## config.mk

```make
export PLATFORM = asap7
export DESIGN_NAME = stopwatch_ctrl_flat
export DESIGN_NICKNAME = d
export VERILOG_FILES = /design/src/rtl/stopwatch_ctrl_if.sv /design/src/rtl/stopwatch_ctrl.sv /design/src/flat_wrapper.sv
export SDC_FILE = /design/constraint.sdc
export NUM_CORES = 1
export LEC_CHECK = 0
export ABC_AREA = 1
export BUFFER_PORTS_ARGS = -buffer_cell BUFx4_ASAP7_75t_R
export CAP_MARGIN = 20
export CORE_ASPECT_RATIO = 1.4
export CORE_MARGIN = 1
export CORE_UTILIZATION = 50
export CORNER = TC
export CTS_CLUSTER_SIZE = 16
export DETAILED_ROUTE_END_ITERATION = 12
export PLACE_DENSITY = 0.68
export SLEW_MARGIN = 5
export SYNTH_ARGS = -nofsm -noshare
export SYNTH_HDL_FRONTEND = slang
export SYNTH_SLANG_ARGS = --single-unit
export TNS_END_PERCENT = 100
```

## constraint.sdc

```tcl
# times in ps, capacitances in fF
create_clock -name clk -period 380 [get_ports clk]
set_clock_uncertainty 20 [all_clocks]
set_input_delay 76 -clock clk [delete_from_list [all_inputs] [get_ports clk]]
set_output_delay 76 -clock clk [all_outputs]
set_load 1 [all_outputs]
```

## src/rtl/stopwatch_ctrl_if.sv

```systemverilog
// Button, counter-status and control-strobe bundle between the board and stopwatch_ctrl.
// The controller takes the slave view; the board/testbench takes the master view.
interface stopwatch_ctrl_if;
  logic       start_btn;
  logic       lap_btn;
  logic       at_max;
  logic       tick;
  logic       clr;
  logic       hold;
  logic       running;
  logic [1:0] state;

  modport master (
    output start_btn, lap_btn, at_max,
    input  tick, clr, hold, running, state
  );

  modport slave (
    input  start_btn, lap_btn, at_max,
    output tick, clr, hold, running, state
  );
endinterface

```

## src/rtl/stopwatch_ctrl.sv

```systemverilog
// Stopwatch control: button debounce, IDLE/RUN/LAP/PAUSED FSM, tick prescaler, clear and hold.
// Define STOPWATCH_LAP_EN to enable the LAP state and the hold output.
module stopwatch_ctrl #(
  parameter int CLK_DIV   = 1_000_000,
  parameter int DB_CYCLES = 1_000_000
) (
  input logic            clk,
  input logic            reset,
  stopwatch_ctrl_if.slave sw
);

  typedef enum logic [1:0] {
    IDLE   = 2'b00,
    RUN    = 2'b01,
    PAUSED = 2'b10,
    LAP    = 2'b11
  } state_t;

  localparam int DW = $clog2(DB_CYCLES + 1);
  localparam int PW = $clog2(CLK_DIV);
  localparam logic [DW-1:0] DB_LAST    = DW'(DB_CYCLES - 1);
  localparam logic [PW-1:0] PRESC_LAST = PW'(CLK_DIV - 1);

  // Button path, bit 0 = start, bit 1 = lap
  logic [1:0]    btn_raw;
  logic [1:0]    sync1, sync2;
  logic [1:0]    deb, deb_q;
  logic [DW-1:0] db_cnt [2];
  logic          start_p, lap_p;

  assign btn_raw = {sw.lap_btn, sw.start_btn};

  // NOTE: sequential state uses non-blocking (<=) so every register samples pre-edge values.
  always_ff @(posedge clk) begin
    if (reset) begin
      sync1 <= '0;
      sync2 <= '0;
      deb   <= '0;
      deb_q <= '0;
      // NOTE: the counter array is small control state, so it is reset like any other register.
      for (int i = 0; i < 2; i++) db_cnt[i] <= '0;
    end else begin
      sync1 <= btn_raw;
      sync2 <= sync1;
      deb_q <= deb;
      for (int i = 0; i < 2; i++) begin
        if (sync2[i] != deb[i]) begin
          if (db_cnt[i] == DB_LAST) begin
            deb[i]    <= sync2[i];
            db_cnt[i] <= '0;
          end else begin
            db_cnt[i] <= db_cnt[i] + 1'b1;
          end
        end else begin
          db_cnt[i] <= '0;
        end
      end
    end
  end

  assign start_p = deb[0] & ~deb_q[0];
  assign lap_p   = deb[1] & ~deb_q[1];

  // FSM
  state_t state_q, state_d;
  logic   clr_q, clr_d;
  logic   running;

  assign running = state_q[0];

  always_ff @(posedge clk) begin
    if (reset) begin
      state_q <= IDLE;
      clr_q   <= 1'b0;
    end else begin
      state_q <= state_d;
      clr_q   <= clr_d;
    end
  end

  // NOTE: defaults first so every path assigns every output and no latch is inferred.
  always_comb begin
    state_d = state_q;
    clr_d   = 1'b0;
    unique case (state_q)
      IDLE: begin
        if (start_p) begin
          state_d = RUN;
        end else if (lap_p) begin
          clr_d = 1'b1;
        end
      end
      RUN: begin
        if (sw.at_max || start_p) begin
          state_d = PAUSED;
`ifdef STOPWATCH_LAP_EN
        end else if (lap_p) begin
          state_d = LAP;
`endif
        end
      end
      LAP: begin
        if (sw.at_max || start_p) begin
          state_d = PAUSED;
        end else if (lap_p) begin
          state_d = RUN;
        end
      end
      PAUSED: begin
        // A start press claims the cycle even when at_max blocks the resume.
        if (start_p) begin
          if (!sw.at_max) state_d = RUN;
        end else if (lap_p) begin
          state_d = IDLE;
          clr_d   = 1'b1;
        end
      end
      default: state_d = IDLE;
    endcase
  end

  // Prescaler keeps its phase across PAUSED so a resume continues the partial tick.
  logic [PW-1:0] presc;

  always_ff @(posedge clk) begin
    if (reset) begin
      presc <= '0;
    end else if (state_q == IDLE || clr_d) begin
      presc <= '0;
    end else if (running) begin
      presc <= (presc == PRESC_LAST) ? '0 : presc + 1'b1;
    end
  end

  assign sw.tick    = running && (presc == PRESC_LAST) && !sw.at_max;
  assign sw.clr     = clr_q;
  assign sw.running = running;
  assign sw.state   = state_q;
`ifdef STOPWATCH_LAP_EN
  assign sw.hold    = (state_q == LAP);
`else
  assign sw.hold    = 1'b0;
`endif

endmodule

```

## src/flat_wrapper.sv

```systemverilog
// flat-port wrapper written by rule: the top's interface ports become plain ports
module stopwatch_ctrl_flat 
#(
  parameter int CLK_DIV   = 1_000_000,
  parameter int DB_CYCLES = 1_000_000
)
  (clk, reset, sw_start_btn, sw_lap_btn, sw_at_max, sw_tick, sw_clr, sw_hold, sw_running, sw_state);
  stopwatch_ctrl_if sw_i ();
  input logic clk;
  input logic reset;
  input wire logic [$bits(sw_i.start_btn)-1:0] sw_start_btn;
  input wire logic [$bits(sw_i.lap_btn)-1:0] sw_lap_btn;
  input wire logic [$bits(sw_i.at_max)-1:0] sw_at_max;
  output wire logic [$bits(sw_i.tick)-1:0] sw_tick;
  output wire logic [$bits(sw_i.clr)-1:0] sw_clr;
  output wire logic [$bits(sw_i.hold)-1:0] sw_hold;
  output wire logic [$bits(sw_i.running)-1:0] sw_running;
  output wire logic [$bits(sw_i.state)-1:0] sw_state;
  assign sw_i.start_btn = sw_start_btn;
  assign sw_i.lap_btn = sw_lap_btn;
  assign sw_i.at_max = sw_at_max;
  assign sw_tick = sw_i.tick;
  assign sw_clr = sw_i.clr;
  assign sw_hold = sw_i.hold;
  assign sw_running = sw_i.running;
  assign sw_state = sw_i.state;
  stopwatch_ctrl #(.CLK_DIV(CLK_DIV), .DB_CYCLES(DB_CYCLES)) u_core (.clk(clk), .reset(reset), .sw(sw_i));
endmodule
```

After elaboration in Yosys (flattened, before gate mapping)
Memory sizes are Yosys's and may differ from the RTL's.
Index checks and enable logic that the tools add are counted.
Widths: inputs -> output; s select.
{"block": "word_totals", "ff_bits": 31, "ram_bits": 40, "in_bits": 5, "output_inout_bits": 6, "elab_cells": 88, "memories": 1}
{"name": "u_core.db_cnt", "depth": 2, "word_bits": 20, "read_ports": 2, "rd_ports_with_merged_regs": 0, "write_ports": 2, "line": "stopwatch_ctrl.sv:28", "source": "logic [DW-1:0] db_cnt [2];"}
{"block": "op_classes", "add_sub_neg": 3, "n_eq_ne": 13, "n_mux": 42, "bitwise": 10, "reduce_logical": 11}
{"op": "$mux 20", "n": 7}
{"op": "$add 20x1->20 const B", "n": 3}
{"op": "$eq 20x20->1 const B", "n": 3}
{"op": "$mux 1", "n": 27}
{"op": "$mux 2", "n": 7}
{"op": "$pmux 2 s4", "n": 1}
{"op": "$ne 3x1->1 const B", "n": 2}
{"op": "$or 1x1->1", "n": 6}
{"op": "$reduce_and 5->1", "n": 1}
{"op": "$eq 2x2->1 const B", "n": 2}
{"op": "$ne 2x1->1 const B", "n": 2}
{"op": "$reduce_and 2->1", "n": 2}
{"op": "$reduce_or 2->1", "n": 2}
{"op": "$ne 3x3->1 const B", "n": 1}
{"op": "$and 1x1->1", "n": 2}
{"op": "$eq 2x1->1 const B", "n": 1}
{"op": "$logic_and 1x1->1", "n": 2}
{"op": "$logic_not 2->1", "n": 1}
{"op": "$logic_or 1x1->1", "n": 2}
{"op": "$ne 1x1->1", "n": 2}
{"op": "$not 1->1", "n": 2}
{"op": "$logic_not 1->1", "n": 1}

Logic depth before layout (Yosys ltp)
Gate-level depths: netlist of the first run.
An unclocked memory read counts as a cell.
{"block": "depth", "ltp_word": 9, "mapped_depth": 9, "ltp_nobuf": 8}

Least setup slack after synthesis of the first run
No wires, ideal clock.
{"block": "synth_path", "kind": "in2reg", "from": "input reset", "to": "register u_core.presc[14]", "setup_time_ps": 20.9, "arrival_ps": 242.0, "t_required_ps": 339.1, "path_slack_ps": 97.1, "path_stages": 7, "path_buffers": 1, "path_cell_list": "BUFx3 INVx3 OA21x2 OAI21x1 AOI21x1 INVx2 AOI21x1"}
{"block": "synth_via", "elab_chain_len": 1}
{"item": "from (decl)", "line": "flat_wrapper.sv:10", "source": "input logic reset;"}
{"item": "$reduce_or 2->1 (no source line)"}
{"item": "to (signal assigned)", "line": "stopwatch_ctrl.sv:131", "source": "presc <= (presc == PRESC_LAST) ? '0 : presc + 1'b1;"}
{"item": "to (decl)", "line": "stopwatch_ctrl.sv:123", "source": "logic [PW-1:0] presc;"}
No other way between the ends.
A chain may end at the register's enable or synchronous reset.

Final worst setup path of the first run
{"block": "layout_path", "from": "register u_core.presc[9]", "to": "output sw_tick"}
{"block": "layout_via", "elab_chain_len": 3}
{"item": "$eq 20x20->1", "line": "stopwatch_ctrl.sv:135", "source": "assign sw.tick = running && (presc == PRESC_LAST) && !sw.at_max;"}
{"item": "$logic_and 1x1->1 (2 in a row)", "line": "stopwatch_ctrl.sv:135"}
{"item": "to (decl)", "line": "flat_wrapper.sv:14", "source": "output wire logic [$bits(sw_i.tick)-1:0] sw_tick;"}
No other way between the ends.

==> results of run 1 <==
==> logic make-up (layout without fill, tap and decap cells) <==
group           after synthesis  after routing  synth area share (%)
simple gates                235            235                  40.4
buf+inv                      61             80                  5.47
compound gates               68             68                  13.2
flops                        71             71                  36.6
xor+xnor                     15             15                  4.25
other cells                   1              1                0.0773
==> power groups by stage <==
| stage | Combinational [mW] | Clock [mW] | Sequential [mW] |
|---|---|---|---|
| after floorplan | 0.00543 | 0 | 0.230 |
| after global placement | 0.00663 | 0 | 0.230 |
| after detailed placement | 0.00661 | 0 | 0.230 |
| after CTS | 0.00663 | 0.187 | 0.221 |
| after global routing | 0.00693 | 0.194 | 0.221 |
| final | 0.00657 | 0.184 | 0.221 |
==> through the flow <==
step                instance area [µm²]  hold slack [ps]  util (%)
global route                       61.9             12.1      55.9
detailed placement                 59.6             30.3      53.9
global placement                   59.6             30.0      53.9
floorplan                          56.6             28.5         -
CTS                                61.8             14.2      55.8
finish                             61.9             15.5      55.9
==> registers in the layout, indices dropped and copies added, names as in the netlist <==
name             count
u_core.sw.state      2
u_core.sync1         2
u_core.sync2         2
u_core.presc        20
u_core.sw.clr        1
u_core.deb           2
u_core.db_cnt       40
u_core.deb_q         2
==> path summary, 6_finish.rpt <==
path | slack, ps | depth (start not counted) | to | from
setup / recovery | 18 | 7 | sw_tick | u_core.presc[9]$_SDFFE_PP0P_
hold / removal | 16 | 2 | u_core.sync2[1]$_SDFF_PP0_ | reset
setup reg to reg | 59 | 8 | u_core.db_cnt[1][13]$_SDFF_PP0_ | u_core.db_cnt[1][0]$_SDFF_PP0_
hold reg to reg | 29 | 1 | u_core.sync2[0]$_SDFF_PP0_ | u_core.sync1[0]$_SDFF_PP0_
==> routing by layer <==
metal,vias to the layer above,global-route usage (%),routed length [µm]
M7,-,0,0
M6,0,0,0
M5,0,2.17,15
M4,11,2.02,37
M3,71,13.9,413
M2,1760,13.4,322
M1,1451,-,-
==> cells in the mapped netlist (3+ instances only) <==
master	instances
NOR2x1	86
DFFHQNx1	71
NAND2x1	58
INVx1	47
AND2x2	25
AND3x1	23
AOI21x1	21
OA21x2	15
AO21x1	14
OAI21x1	14
NAND3x1	10
XOR2x2	10
NAND2x2	6
NOR3x1	6
INVx2	5
OR3x1	5
XNOR2x2	5
BUFx2	4
NOR2x2	4
AND4x1	3
INVx3	3
OR2x2	3
==> area by class of cell <==
cell class,count,share of cell area (%)
well taps,92,4.33
inverters,55,4.15
flip-flops and latches,71,33.5
tie cells,1,0.0707
clock buffers,15,3.49
multi-input cells,318,52.9
repair buffers,10,1.63
==> what timing repair did <==
action / in CTS / in global routing
setup buffers: 0 / 1
setup endpoints to repair: 0 / 1
resized for setup: 0 / 1
==> impl_metrics.yaml, run 1 <==
cells_and_area:
  drive_gt1_share_pct: 23.2
  nNetsFinal: 471
  seqCellArea_um2: 20.7
  fillCellCount: 590
  final_cell_mix: "86 x NOR2x1, 70 x DFFHQNx1, 58 x NAND2x1, 47 x INVx1, 25 x AND2x2"
  antenna_cells: 0
  multi_input_area_um2: 32.7
  final_common_cell: "NOR2x1"
  synthToLayoutAreaGrowth_pct: 9.44
  stdcell_count: 562
placement:
  port_buffers: 9
  dp_hpwl_um: 618
  pre_cts_ws_ps: 52.9
  placed_cells_incl_taps: 546
  gp_congestion: 0.537
critical_path:
  crit_fanout: 4
  cpLargestDelayFamily: "simple AND/OR/NAND/NOR gates"
  crit_arrival_ps: 266
  cp_num_buf_inv: 2
  required_ps: 284
  cp_slowest_cell: "DFFHQNx1"
  path_cells: "INVx1, NAND2x1, NOR2x1, NAND2x1, NOR2x1, AND3x1, BUFx4"
  end_kind: "primary output"
  path_class: "reg -> out"
  worstSetupStartpointType: "flop"
  cpPeakStageDelay_ps: 70
power_and_ir_drop:
  peakVddDrop_v: 0.00240
  p_comb_share_pct: 1.6
  swShare_pct: 19.5
  power.density_mw_per_mm2: 6660
  p_leak_nw: 52.0
  p_sw_mw: 0.0802
  total_power_mw: 0.412
  clock_power_share_pct: 44.8
  internal_power_mw: 0.332
  pwr-share-seq_pct: 53.6
floorplanning:
  dieArea_um2: 160
  coreArea_um2: 111
  io_pins: 11
  die_x_um: 11.0
  fp.dieH_um: 14.6
  row_count: 46
  initial_core_util_pct: 51.1
routing:
  post_drt_via_cell_ratio: 5.86
  drt-total-wl_um: 788
  vias: 3293
  drtAntennaViolNets: 0
  drt_iter0_markers: 50
  drt_pass1_iterations: 3
  drc: 0
  routedWlPerCell_um: 1.40
synthesis:
  post-synth-top-area-cell: "DFFHQNx1"
  yosysSeqAreaShare_pct: 36.6
  synthCells: 451
  netlist_area_um2: 56.6
  postSynthAreaPerCell_um2: 0.125
  ys_types: 32
  synth_top_cell_area_share_pct: 36.6
  yosys_warnings: 1
  synth-seq-cells: 71
  synth_area_leaders: "DFFHQNx1 37%, NOR2x1 13%, NAND2x1 9.0%"
  synth_nets: 456
  synthArstFlopShare_pct: 0
  ys.flop_type: "DFFHQNx1"
sta:
  hold_viol_final: 0
  finalSetupViolCount: 0
  drv_slew: 0
  fin_ws_ps: 17.6
  relSlewSlack_pct: 65.8
  rsz0062_at_grt: "no"
  period_minus_slack_ps: 362
  finalCritPeriodShare_pct: 95.4
  tightest_slew_ps: 110
  finalSetupTns_ps: 0
  fmax_mhz: 2760
clock_tree:
  clk_latency_ps: 63
  h-tree-depth: 3
  cts_made_buffers: 9
  clock-sinks: 71
  cts_tree: "built"
  root_buffer: "BUFx4"
  clkTransAtPathRegs_ps: 23
  cts_buffer_depth: 2
  cts_hold_buf: 0
global_routing:
  grt_max_degree: 15
  track_usage_pct: 6.51
  grt_pass1_wl_um: 1370
  overflow: 0
  grt_pass1_vias: 3260
flow_run:
  drv_cap: 0
min_path:
  holdCritPathClass: "in -> reg"
outcome:
  outcome: "finished, final reports clean"
Power figures use the tool's default switching activity.
==> run 2, diff against run 1 <==
- ABC_AREA: 1 -> not set
- PLACE_DENSITY: 0.68 -> 0.69
==> run 2 against run 1 <==
Wire length fell by 22%. Design area fell by 20%. Highest routed layer unchanged. Register-to-register slack got worse by 23 ps. Via count fell by 18%. First-iteration DRC count fell by 32%. Sequential power barely moved. Largest cell class unchanged. The flow now finishes with violations (negative setup slack). Non-clock buffer count rose by 8. Utilization rose by 2.1 points. Fmax fell by 7.6%. Critical path depth fell by 1. Synthesized cell count fell by 29%.
==> impl_metrics.yaml, run 2 <==
outcome:
  outcome: "finished with violations"
  violations: "negative setup slack"
synthesis:
  netlist_area_um2: 44.1
  synth_area_leaders: "DFFHQNx1 47%, AND3x1 8.9%, NAND2x1 7.3%"
  yosysSeqAreaShare_pct: 46.9
  synth-seq-cells: 71
  synth.most_common_cell: "DFFHQNx1"
  ys.flop_type: "DFFHQNx1"
  postSynthAreaPerCell_um2: 0.138
  synth_top_cell_area_share_pct: 46.9
  synth_nets: 325
  yosys_warnings: 1
  synthArstFlopShare_pct: 0
  ys_types: 25
  synthCells: 320
  post-synth-top-area-cell: "DFFHQNx1"
  ys_top_cells_by_count: "71 x DFFHQNx1, 45 x AND3x1, 37 x NAND2x1, 23 x OR3x1, 21 x INVx1"
placement:
  port_buffers: 9
  dp_hpwl_um: 441
  gp_congestion: 0.536
  pre_cts_ws_ps: 35.2
sta:
  hold_viol_final: 0
  relSlewSlack_pct: 76.1
  fin_ws_ps: -12.2
  finalSetupViolCount: 1
  whs_ps: 13.3
  drv_slew: 0
  tightest_slew_ps: 76.5
  fmax_mhz: 2550
  rsz0062_at_grt: "yes"
  period_minus_slack_ps: 392
  finalCritPeriodShare_pct: 103
critical_path:
  cp_num_buf_inv: 2
  cpLargestDelayFamily: "simple AND/OR/NAND/NOR gates"
  r2r_slack_ps: 36
  cpPeakStageDelay_ps: 56
  crit_fanout: 2
  crit_arrival_ps: 296
  worstSetupStartpointType: "flop"
  r2r-start: "u_core.presc[2]$_SDFFE_PP0P_"
  path_cells: "OR3x1, OR4x1, OR5x1, OR3x1, INVx1, BUFx4f"
  cp_common_cell: "OR3x1"
  reg2reg_depth: 6
  required_ps: 284
  cp.depth: 6
  end_kind: "primary output"
  cp_slowest_cell: "DFFHQNx1"
  rr_endpoint: "u_core.presc[15]$_SDFFE_PP0P_"
  path_class: "reg -> out"
cells_and_area:
  nNetsFinal: 345
  largest_reg_flops: 40
  top_register: "u_core.db_cnt"
  fillCellCount: 462
  final_cell_mix: "71 x DFFHQNx1, 45 x AND3x1, 37 x NAND2x1, 23 x OR3x1, 21 x INVx1"
  synthToLayoutAreaGrowth_pct: 12.1
  drive_gt1_share_pct: 25.5
  largest_registers: "u_core.db_cnt (40), u_core.presc (20)"
  final_common_cell: "DFFHQNx1"
  antenna_cells: 0
clock_tree:
  clkTransAtPathRegs_ps: 23
  cts_made_buffers: 9
  cts_buffer_depth: 2
  h-tree-depth: 3
  clk_latency_ps: 63
  clock-sinks: 71
  cts_tree: "built"
  root_buffer: "BUFx4"
global_routing:
  grt_pass1_vias: 2545
  overflow: 0
  grt_max_degree: 15
  track_usage_pct: 6.12
  grt_pass1_wl_um: 1050
floorplanning:
  initial_core_util_pct: 51.8
  dieArea_um2: 130
  die_x_um: 9.94
  row_count: 40
  coreArea_um2: 85.1
  fp.dieH_um: 13.1
  io_pins: 11
routing:
  drt_pass1_iterations: 3
  post_drt_via_cell_ratio: 6.36
  drt-total-wl_um: 617
  drtAntennaViolNets: 0
  drc: 0
  drt_iter0_markers: 34
  vias: 2703
  routedWlPerCell_um: 1.45
min_path:
  worstHoldStart: "reset"
  holdCritPathClass: "in -> reg"
  hold_end: "u_core.sync2[1]$_SDFF_PP0_"
  worstHoldPathCells: 2
power_and_ir_drop:
  peakVddDrop_v: 0.00292
  power.density_mw_per_mm2: 8160
  p_leak_nw: 45.6
  total_power_mw: 0.404
flow_run:
  drv_cap: 0
[run 2: layer usage]
metal	routed length [µm]	track usage, %	vias to the layer above
M1	-	-	1139
M2	258	13.0	1482
M3	314	12.0	66
M4	26	2.12	16
M5	18	2.91	0
M6	0	0	0
M7	0	0	-
[run 2: metrics by stage]
stage | setup TNS (ps) | instance area [µm²] | instances | util, %
3_5_place_dp | 0 | 46.9 | 404 | 55.1
5_1_grt | -24.1 | 49.4 | 425 | 58.1
6_report | -12.2 | 49.4 | 425 | 58.1
2_1_floorplan | 0 | 44.1 | 320 | -
3_3_place_gp | 0 | 46.9 | 404 | 55.1
4_1_cts | -12.7 | 49.4 | 424 | 58.0
[run 2: worst max path at each step]
stage / start / to / slack (ps)
after floorplan: u_core.sw.state[0]$_SDFFE_PP0P_ / u_core.presc[15]$_SDFFE_PP0P_ / 60
after global placement: u_core.presc[16]$_SDFFE_PP0P_ / sw_tick / 36
after detailed placement: u_core.presc[16]$_SDFFE_PP0P_ / sw_tick / 35
after CTS: u_core.presc[18]$_SDFFE_PP0P_ / sw_tick / -13
after global routing: u_core.presc[18]$_SDFFE_PP0P_ / sw_tick / -24
final: u_core.presc[18]$_SDFFE_PP0P_ / sw_tick / -12
[run 2: kinds of logic (layout without fill, tap and decap cells)]
logic type	Yosys count	in the layout	synth area share, %
flip-flops	71	71	46.9
other	1	1	0.0992
buffers and inverters	30	55	3.93
AND/OR/NAND/NOR	175	175	36.2
AO/OA/AOI/OAI	26	26	6.61
XOR/XNOR	17	17	6.21
[run 2: cell type report]
type                            instances  area, µm²  area share, %
Inverter                               21      0.919           1.86
Clock buffer                           13       1.88           3.80
Sequential cell                        71       20.7           41.9
Clock inverter                          3      0.219          0.442
Timing Repair Buffer                   18       1.72           3.48
Multi-Input combinational cell        218       21.6           43.7
Tie cell                                1     0.0437         0.0885
Tap cell                               80       2.33           4.72
[run 2: power by group]
part,leakage (nW),total (mW),internal [mW],switching [mW]
Sequential,15.6,0.221,0.220,0.000616
Combinational,27.3,0.00521,0.00244,0.00274
Clock,2.77,0.177,0.0984,0.0791
[run 2: repair_timing]
action                                  in CTS  in global routing
resized for setup                            1                  0
hold buffers                                 0                  0
setup buffers                                4                  1
pin swaps                                    5                  1
endpoints found under the setup margin       1                  1
==> run 3, diff against run 2 <==
- PLACE_DENSITY: 0.69 -> 0.81
==> run 3 against run 2 <==
The flow still finishes with violations (negative setup slack). Setup slack better by 3.4 ps. Hold slack better by 0.43 ps. Utilization is 0.45 points lower. First-iteration DRC count is 130% higher. Design area is 0.77% lower. Power is 6.6% lower. Combinational power is 5.2% higher. Flip-flop and latch count stayed put. Clock power is 15% lower. Largest power group unchanged.
==> impl_metrics.yaml, run 3 (same netlist as run 2, synthesis figures left out) <==
global_routing:
  grt_pass1_wl_um: 1060
  busiest_layer: "M3"
  track_usage_pct: 6.05
  grt_util_m3_pct: 12.6
  use_m4_pct: 1.91
  grt_max_degree: 15
  grt_pass1_vias: 2682
  grt_util_m2_pct: 12.3
  overflow: 0
cells_and_area:
  final_common_cell: "DFFHQNx1"
  fillCellCount: 433
  final_util_pct: 57.6
  drive_gt1_share_pct: 25.5
  largest_registers: "u_core.db_cnt (40), u_core.presc (20)"
  nNetsFinal: 345
  seqCellArea_um2: 20.7
  synthToLayoutAreaGrowth_pct: 11.2
  largest_reg_flops: 40
  final_cell_mix: "71 x DFFHQNx1, 45 x AND3x1, 37 x NAND2x1, 23 x OR3x1, 21 x INVx1"
  antenna_cells: 0
  stdcell_count: 425
  multi_input_area_um2: 21.6
  top_register: "u_core.db_cnt"
placement:
  pre_cts_ws_ps: 34.5
  placed_cells_incl_taps: 405
  dp_hpwl_um: 438
  port_buffers: 9
  gp_congestion: 0.554
clock_tree:
  h-tree-depth: 3
  clk_latency_ps: 62
  cts_made_buffers: 9
  root_buffer: "BUFx4"
  clkTransAtPathRegs_ps: 24
  cts_buffer_depth: 2
  cts_tree: "built"
  clock-sinks: 71
sta:
  hold_viol_final: 0
  finalCritPeriodShare_pct: 102
  rsz0062_at_grt: "yes"
  tightest_slew_ps: 76.5
  period_minus_slack_ps: 389
  fin_ws_ps: -8.88
  relSlewSlack_pct: 76.1
  finalSetupViolCount: 1
  fmax_mhz: 2570
  drv_slew: 0
routing:
  post_drt_via_cell_ratio: 6.31
  wl_m4_um: 28
  routedWlPerCell_um: 1.44
  drt-total-wl_um: 612
  vias: 2680
  drt_pass1_iterations: 2
  drc: 0
  wl_m2_um: 243
  drtAntennaViolNets: 0
  drt_iter0_markers: 79
  m3_length_um: 322
critical_path:
  end_kind: "primary output"
  required_ps: 284
  cpPeakStageDelay_ps: 55
  cp_common_cell: "OR3x1"
  cp_num_buf_inv: 2
  crit_arrival_ps: 293
  cp_slowest_cell: "DFFHQNx1"
  path_cells: "OR3x1, OR4x1, OR5x1, OR3x1, INVx1, BUFx4f"
  worstSetupStartpointType: "flop"
  path_class: "reg -> out"
  cpLargestDelayFamily: "simple AND/OR/NAND/NOR gates"
  crit_fanout: 2
floorplanning:
  fp.dieH_um: 13.1
  io_pins: 11
  initial_core_util_pct: 51.8
  die_x_um: 9.94
  row_count: 40
  dieArea_um2: 130
  coreArea_um2: 85.1
flow_run:
  drv_cap: 0
min_path:
  holdCritPathClass: "in -> reg"
power_and_ir_drop:
  p_leak_nw: 44.8
  power.density_mw_per_mm2: 7680
  peakVddDrop_v: 0.00217
outcome:
  violations: "negative setup slack"
  outcome: "finished with violations"
[run 3: final timing paths]
path                                 start                            end  slack, ps  cells after the start
max reg2reg   u_core.presc[1]$_SDFFE_PP0P_  u_core.presc[15]$_SDFFE_PP0P_         35                      6
min                                  reset     u_core.sync2[1]$_SDFF_PP0_         14                      2
max          u_core.presc[18]$_SDFFE_PP0P_                        sw_tick         -9                      6
min reg2reg     u_core.sync1[1]$_SDFF_PP0_     u_core.sync2[1]$_SDFF_PP0_         25                      1
[run 3: repair_timing]
| item | in CTS | in global routing |
|---|---|---|
| pin swaps | 5 | 0 |
| hold buffers | 0 | 0 |
| resized for setup | 1 | 0 |
| endpoints found under the setup margin | 1 | 1 |
| setup buffers | 4 | 0 |
[run 3: routing by layer]
| layer | vias up | share of wire [%] |
|---|---|---|
| M7 | - | 0 |
| M6 | 0 | 0 |
| M5 | 0 | 2.8 |
| M4 | 22 | 4.6 |
| M3 | 66 | 53 |
| M2 | 1452 | 40 |
| M1 | 1140 | - |
[run 3: worst reg2reg max path: cells and delay by family, from the launching register on]
| kind | cells | stage delay [ps] |
|---|---|---|
| xor+xnor | 1 | 17 |
| buf+inv | 1 | 26 |
| flops | 1 | 63 |
| simple gates | 4 | 207 |
[run 3: area by class of cell]
class                           instances  area share [%]
Sequential cell                        71            42.2
Multi-Input combinational cell        218            44.1
Tap cell                               80            4.75
Tie cell                                1          0.0892
Clock buffer                           12            2.85
Clock inverter                          4           0.654
Inverter                               21            1.87
Timing Repair Buffer                   18            3.51
[run 3: power by group]
part           internal (mW)  total [mW]  switching [mW]  leakage [nW]
Clock                 0.0718       0.151          0.0788          2.11
Sequential             0.220       0.221        0.000609          15.6
Combinational        0.00263     0.00548         0.00282          27.2
[run 3: stage by stage]
stage | setup TNS [ps] | power [mW] | hold WS (ps) | area (µm²)
after floorplan | 0 | 0.234 | 28.6 | 44.1
after global placement | 0 | 0.236 | 28.5 | 47.0
after detailed placement | 0 | 0.236 | 29.1 | 47.0
after CTS | -11.1 | 0.378 | 12.5 | 49.1
after global routing | -19.9 | 0.386 | 9.69 | 49.1
final | -8.88 | 0.377 | 13.7 | 49.1
